File: config.mk
export PLATFORM = asap7
export DESIGN_NAME = branch_hazard_ctrl
export DESIGN_NICKNAME = d
export VERILOG_FILES = /design/src/rtl/branch_hazard_ctrl_pkg.sv /design/src/rtl/branch_hazard_ctrl_sat_counter.sv /design/src/rtl/branch_hazard_ctrl.sv
export SDC_FILE = /design/constraint.sdc
export NUM_CORES = 1
export LEC_CHECK = 0
export BUFFER_PORTS_ARGS = -buffer_cell BUFx4_ASAP7_75t_R
export CORE_UTILIZATION = 54
export CORNER = WC
export CTS_BUF_LIST = BUFx16f_ASAP7_75t_R
export CTS_CLUSTER_DIAMETER = 10
export DETAILED_ROUTE_END_ITERATION = 10
export GPL_ROUTABILITY_DRIVEN = 0
export GPL_TIMING_DRIVEN = 0
export MAX_ROUTING_LAYER = M5
export PLACE_DENSITY = 0.91
export SYNTH_ARGS = -nofsm -noshare
export SYNTH_HDL_FRONTEND = slang
export SYNTH_SLANG_ARGS = --single-unit
File: constraint.sdc
# times in ps, capacitances in fF
create_clock -name clk -period 1090 [get_ports clk]
set_input_delay 163.5 -clock clk [delete_from_list [all_inputs] [get_ports clk]]
set_output_delay 163.5 -clock clk [all_outputs]
set_load 5 [all_outputs]
File: src/rtl/branch_hazard_ctrl_pkg.sv
// branch_hazard_ctrl_pkg: shared pipeline constants, FSM encoding and load-use compare
package branch_hazard_ctrl_pkg;
  localparam int REG_W = 5;
  localparam int PEN_W = 3;
  localparam logic [7:0] IDEX_NOP = 8'h00;
  typedef enum logic [1:0] {
    IDLE   = 2'd0,
    SQUASH = 2'd1,
    STALL  = 2'd2
  } state_t;
  // r0 is hardwired zero, so a load targeting it never creates a dependency
  function automatic logic load_use(
    input logic             mr,
    input logic [REG_W-1:0] ert,
    input logic [REG_W-1:0] rs,
    input logic [REG_W-1:0] rt,
    input logic             ur
  );
    return mr & (ert != '0) & ((ert == rs) | (ur & (ert == rt)));
  endfunction
endpackage

File: src/rtl/branch_hazard_ctrl_sat_counter.sv
// sat_counter: saturating up-counter with asynchronous active-low clear
module sat_counter #(
  parameter int W = 16
) (
  input  logic         clk,
  input  logic         clrn,
  input  logic         inc,
  output logic [W-1:0] q
);
  always_ff @(posedge clk or negedge clrn)
    if (!clrn) q <= '0;
    else if (inc && !(&q)) q <= q + 1'b1;
endmodule

File: src/rtl/branch_hazard_ctrl.sv
// branch_hazard_ctrl: redirects on taken branches/jumps, squashes wrong-path work,
// inserts load-use stalls and keeps saturating event counters
module branch_hazard_ctrl
  import branch_hazard_ctrl_pkg::*;
#(
  parameter int PC_W       = 32,
  parameter int BR_PENALTY = 2,
  parameter int CNT_W      = 16
) (
  input  logic             clk,
  input  logic             clrn,
  input  logic             ex_branch,
  input  logic             ex_cond,
  input  logic             ex_jump,
  input  logic [PC_W-1:0]  ex_target,
  input  logic             ex_memread,
  input  logic [REG_W-1:0] ex_rt,
  input  logic [REG_W-1:0] id_rs,
  input  logic [REG_W-1:0] id_rt,
  input  logic             id_uses_rt,
  output logic             pc_sel,
  output logic [PC_W-1:0]  pc_target,
  output logic             pc_wen,
  output logic             ifid_wen,
  output logic             ifid_flush,
  output logic             idex_flush,
  output logic             busy,
  output logic [CNT_W-1:0] redirect_cnt,
  output logic [CNT_W-1:0] squash_cnt,
  output logic [CNT_W-1:0] stall_cnt
);
  state_t           state;
  logic [PEN_W-1:0] pen;
  logic             take, luse, sq, tk, lu;
  // EX holds bubbles during SQUASH, so neither redirects nor stalls can fire there
  always_comb begin
    take = ex_jump | (ex_branch & ex_cond);
    luse = load_use(ex_memread, ex_rt, id_rs, id_rt, id_uses_rt);
    sq   = state == SQUASH;
    tk   = !sq & take;
    lu   = (state == IDLE) & !take & luse;
  end
  assign pc_sel     = tk;
  assign pc_target  = ex_target;
  assign pc_wen     = !lu;
  assign ifid_wen   = !lu;
  assign ifid_flush = tk;
  assign idex_flush = tk | lu | sq;
  assign busy       = state != IDLE;
  always_ff @(posedge clk or negedge clrn)
    if (!clrn) begin
      state <= IDLE;
      pen   <= '0;
    end else if (sq) begin
      pen   <= pen - 1'b1;
      state <= pen == PEN_W'(1) ? IDLE : SQUASH;
    end else if (tk) begin
      pen   <= PEN_W'(BR_PENALTY - 1);
      state <= BR_PENALTY > 1 ? SQUASH : IDLE;
    end else begin
      state <= lu ? STALL : IDLE;
    end
  sat_counter #(.W(CNT_W)) u_redirect (.clk(clk), .clrn(clrn), .inc(tk),         .q(redirect_cnt));
  sat_counter #(.W(CNT_W)) u_squash   (.clk(clk), .clrn(clrn), .inc(idex_flush), .q(squash_cnt));
  sat_counter #(.W(CNT_W)) u_stall    (.clk(clk), .clrn(clrn), .inc(lu),         .q(stall_cnt));
endmodule

Word-level counts from Yosys, hierarchy flattened. Cells that the tools add are included.

Flip-flop bits (word level): 53. Input bits: 54. Output and inout bits: 86. Word-level logic and storage cells: 46.

Add/subtract/negate cells: 4. Equal/unequal tests: 4. Multiplexer cells: 6. Bitwise gates (word level): 11. Reduce and logical (&&, ||, !) cells: 16.

Operators by type and width (count): $add A16 B1 Y16 const B (3); $reduce_and A16 Y1 (3); $eq A5 B5 Y1 (2); $and A1 B1 Y1 (7); $logic_not A1 Y1 (6); $mux W2 (3); $mux W3 (2); $reduce_bool A5 Y1 (1); $or A1 B1 Y1 (4); $reduce_bool A2 Y1 (2); $eq A3 B1 Y1 const B (1); $logic_and A1 B1 Y1 (3); $sub A3 B1 Y3 const B (1); $eq A2 B1 Y1 const B (1); $logic_not A2 Y1 (1); $mux W1 (1).

Longest topological paths before layout.
Depth after elaboration: 8. Mapped depth: 8. Depth with buffers taken out: 7.

Hierarchy. Synthesis repeated with hierarchy kept, for this count alone.

Cell total of the unflattened synthesis: 332. Area total of the unflattened synthesis: 46.364 µm².

By module, submodules not included: sat_counter (instances 3, cells each 83, area an instance 12.510 µm², seq. area each 6.065 µm²); branch_hazard_ctrl (instances 1, cells each 83, area an instance 8.835 µm², seq. area each 1.895 µm²).

Worst setup path before layout. OpenSTA, ideal clock, no wires.

Path type: input to output. From: in id_rs[4]. To: out pc_wen. Data arrival time: 437.5 ps. Required time: 926.5 ps. Setup slack: 489.0 ps. Stages: 6. Buffers on the path: 2. Path through: XNOR2x2 AND5x1 AO21x1 NAND2x1 BUFx2 BUFx2.

Word-level cells in the longest chain between the ends: 5.

Ends and longest elaborated chain: start, declared (RTL line branch_hazard_ctrl.sv:18) `input logic [REG_W-1:0] id_rs,`; $eq A5 B5 Y1 (RTL line branch_hazard_ctrl_pkg.sv:19) `return mr & (ert != '0) & ((ert == rs) | (ur & (ert == rt)));`; $or A1 B1 Y1 (RTL line branch_hazard_ctrl_pkg.sv:19); $and A1 B1 Y1 (RTL line branch_hazard_ctrl_pkg.sv:19); $and A1 B1 Y1 (RTL line branch_hazard_ctrl.sv:41) `lu = (state == IDLE) & !take & luse;`; $logic_not A1 Y1; end, declared (RTL line branch_hazard_ctrl.sv:23) `output logic pc_wen,`.

Every way passes these cells.

Worst setup path after layout.
From: in ex_rt[4]. To: out idex_flush.

Word-level cells in the longest chain between the ends: 7. Elaborated cells between the ends (all ways): 10. Those cells by class: eq/ne: 2; bitwise: 7; reduce/logical: 1.

Ends and longest elaborated chain: start, declared (RTL line branch_hazard_ctrl.sv:17) `input logic [REG_W-1:0] ex_rt,`; $eq A5 B5 Y1 (RTL line branch_hazard_ctrl_pkg.sv:19); $and A1 B1 Y1 (RTL line branch_hazard_ctrl_pkg.sv:19); $or A1 B1 Y1 (RTL line branch_hazard_ctrl_pkg.sv:19); $and A1 B1 Y1 * (RTL line branch_hazard_ctrl_pkg.sv:19); $and A1 B1 Y1 * (RTL line branch_hazard_ctrl.sv:41); $or A1 B1 Y1 * (2 in series) (RTL line branch_hazard_ctrl.sv:48) `assign idex_flush = tk | lu | sq;`; end, declared (RTL line branch_hazard_ctrl.sv:26) `output logic idex_flush,`.

Mark *: on every way between the ends. The rest lies on a longest branch, timed or not.

==> run summary <==
After detailed routing, the number of remaining DRC violations is 0. Of all cell types, the one taking the most synthesized area is DFFASRHQNx1_ASAP7_75t_R. In this run the number of H-tree levels came out at 2. The run gives 0 as the number of failing hold endpoints at the final stage. In the routed layout, each cell is associated on average with a via count of 6.049.

The final layout contains 540 nets. The most common cell in the synthesized netlist is INVx1_ASAP7_75t_R. Dividing the detail-routed wire length by the instance count gives 1.613 um. The starting density of the core is 55.32%, and the largest voltage drop on the vdd net is 0.001237 V. Dividing the final minimum period by the clock period gives 62.68%. Of all nets on the critical path, the largest fanout is 10. The cell row count is 33. Averaged over all synthesized cells, the footprint is 0.1397 um^2. Setup violations remaining at the end of the flow were counted as 0. Across all layers, the routed design uses 3345 vias. The tools report the number of post-CTS setup repair buffers as 0. The logs give 0 for the hold buffer count at cts and 20.09 um^2 for the area occupied by registers. For this run, asynchronously set or reset flops after synthesis account for 100.0%. Area of combinational cells with multiple inputs: 18.94 um^2. Slew at the pin closest to its max-slew limit: 191.9 ps.

Relative to the synthesized area, the layout overhead comes to 37.98%. The region available for standard cell placement spans 80.83 um^2. The die height works out to 11.10 um. In this run the clock root is driven by a BUFx16f_ASAP7_75t_R. Data on the critical path is required at its endpoint by 927 ps. By area the synthesized netlist is led by DFFASRHQNx1_ASAP7_75t_R (45%), XNOR2x2_ASAP7_75t_R (14%), BUFx2_ASAP7_75t_R (6.2%), INVx1_ASAP7_75t_R (5.8%), OR3x1_ASAP7_75t_R (3.7%). The post-synthesis sequential element count is 53, and the post-synthesis instance area is 44.72 um^2. The worst-case hold slack is 91.63 ps, and the number of max-cap violations is 0.

The portion of synthesized cell area occupied by the leading cell type came out at 44.93%. The most used flip-flop cell after synthesis is DFFASRHQNx1_ASAP7_75t_R. The tools report the total congestion overflow as 0.

The detail route stage leaves a number of antenna-violating nets equal to 0. In this run the register-to-register setup slack is 529 ps. The first-pass detailed-route iteration total was 4; the power density normalized to cell area was 2559 mW/mm^2.

The post-CTS clock slew at the launch and capture registers of the worst setup and hold paths was 18 ps; the total inserted antenna cells was 0. For the final number of max-transition violations, the log shows 0. TritonCTS built the clock tree. The logs give 427 for the filler cell count and 40.04% for the relative slew slack. Worst clock skew: 3.491 ps.

After clock tree synthesis, the repair step resized 0 gates. The global-route wire length before repair was 1.476 mm. The logs give 140 for the total I/O pin count and 1 for the number of synthesis warnings. Clock latency on the worst-skew pair, taken at its later pin, is 57 ps. Counting along the longest clock path gives a buffer depth of 2. The logs give 3338 for the number of global-route vias before repair and 26 for the number of unique standard cell types used by synthesis.

The total half-perimeter wirelength after legalization and detailed placement was 741.6 um. Synthesis produced a netlist whose cell count is 320. The clock sink total is 53. Sorting the synthesized cells by how often they occur yields INVx1_ASAP7_75t_R (59), DFFASRHQNx1_ASAP7_75t_R (53), XNOR2x2_ASAP7_75t_R (39). In this run, the number of DRC markers left after iteration 0 of detailed routing was 45. Setup repair after global routing left no endpoint under its margin. The critical path data arrival time is 520 ps, and the final setup TNS is 0 ps.

The detailed-route wire length came out at 892 um. Proportion of layout cells with a drive suffix above 1: 44.76%. The minimum period implied by the final worst setup slack was 683.2 ps. The tools report the critical path launch point type as a primary input. In the global route stage, overall resource usage came out at 11.87%. The worst setup path category is primary input to output port. The chip width was 11.10 um; the sequential-to-total area share from yosys stat was 44.93%. Derived from the worst setup path, the maximum achievable clock frequency is 1.464 GHz. For the largest net degree at the start of global routing, the log shows 54.

STA classifies the critical path endpoint as an output port. Summed over all cells, the static leakage comes to 751.4 nW. For the die area, the log shows 123.2 um^2. In this run the tool buffered the top-level ports with 107 buffer cells. The flow ran to the end, and the final reports show no timing, DRC or antenna violations. The min-delay analysis places its worst path in the category register to register. Buffers inserted during clock tree synthesis total 5.
[kinds of logic after synthesis]
family,share of synthesized area [%]
buffers and inverters,12.62
AND/OR/NAND/NOR,20.18
flip-flops,44.93
XOR/XNOR,14.77
AO/OA/AOI/OAI,7.401
other,0.09782
[registers in the layout (all words and copies together) (netlist names)]
register / flops
u_squash.q: 16
u_stall.q: 16
state: 2
u_redirect.q: 16
pen: 3
[metrics by stage]
step                      setup slack [ps]  std cells  cell area (um^2)  power [mW]  utilization, %
after floorplan                      489.0        372             46.99     0.09575               -
after detailed placement             408.3        545             59.84      0.1153           74.03
after CTS                            408.2        553             61.70      0.1586           76.33
final                                406.8        553             61.70      0.1579           76.33
after global routing                 395.1        553             61.70      0.1627           76.33
after global placement               409.3        545             59.84      0.1141           74.03
[worst paths after layout]
check / startpoint / to / cells past startpoint
worst min register to register: u_redirect.q[12] / u_redirect.q[12] / 1
min in group asynchronous: clrn / u_stall.q[2] / 1
worst min-delay path: u_redirect.q[12] / u_redirect.q[12] / 1
worst max register to register: u_stall.q[0] / u_stall.q[1] / 7
max in group asynchronous: clrn / u_squash.q[4] / 1
worst max-delay path: ex_rt[4] / idex_flush / 7
[routing by layer]
layer / vias up / wire length, um / track usage (%)
M5: 0 / 48 / 3.140
M3: 247 / 451 / 19.55
M7: - / 0 / -
M4: 72 / 93 / 3.647
M2: 1754 / 298 / 18.03
M1: 1272 / - / -
M6: 0 / 0 / -
[cell type report]
type,instances,area share [%]
Inverter,59,4.182
Clock buffer,5,2.599
Timing Repair Buffer,107,17.70
Tap cell,66,3.119
Sequential cell,53,32.56
Tie cell,53,3.757
Multi-Input combinational cell,167,30.69
Buffer,40,4.962
Clock inverter,3,0.4253
[cells in the final DEF (no fill, tap or decap), drive strengths merged]
cell / n
XNOR2: 41
OR2: 2
AND3: 8
OA21: 3
OA211: 1
TIEHI: 53
OR4: 14
AOI22: 1
OR3: 19
DFFASRHQN: 53
AND2: 10
INV: 62
AOI21: 6
BUF: 152
AND5: 3
AO21: 14
AND4: 8
NAND2: 8
OAI21: 7
NOR2: 14
OR5: 8
[worst max-delay path, stage by stage]
cell,delay (ps)
BUFx4_ASAP7_75t_R,38
XNOR2x2_ASAP7_75t_R,44
AND5x1_ASAP7_75t_R,60
AO21x1_ASAP7_75t_R,32
AO21x1_ASAP7_75t_R,55
BUFx2_ASAP7_75t_R,66
BUFx4_ASAP7_75t_R,59
[power by group]
group | internal (mW) | switching [mW]
clock network | 0.0260 | 0.0173
logic | 0.0280 | 0.0310
registers | 0.0475 | 0.00740
total | 0.101 | 0.0557
No activity file was read; power rests on OpenSTA's default activity.
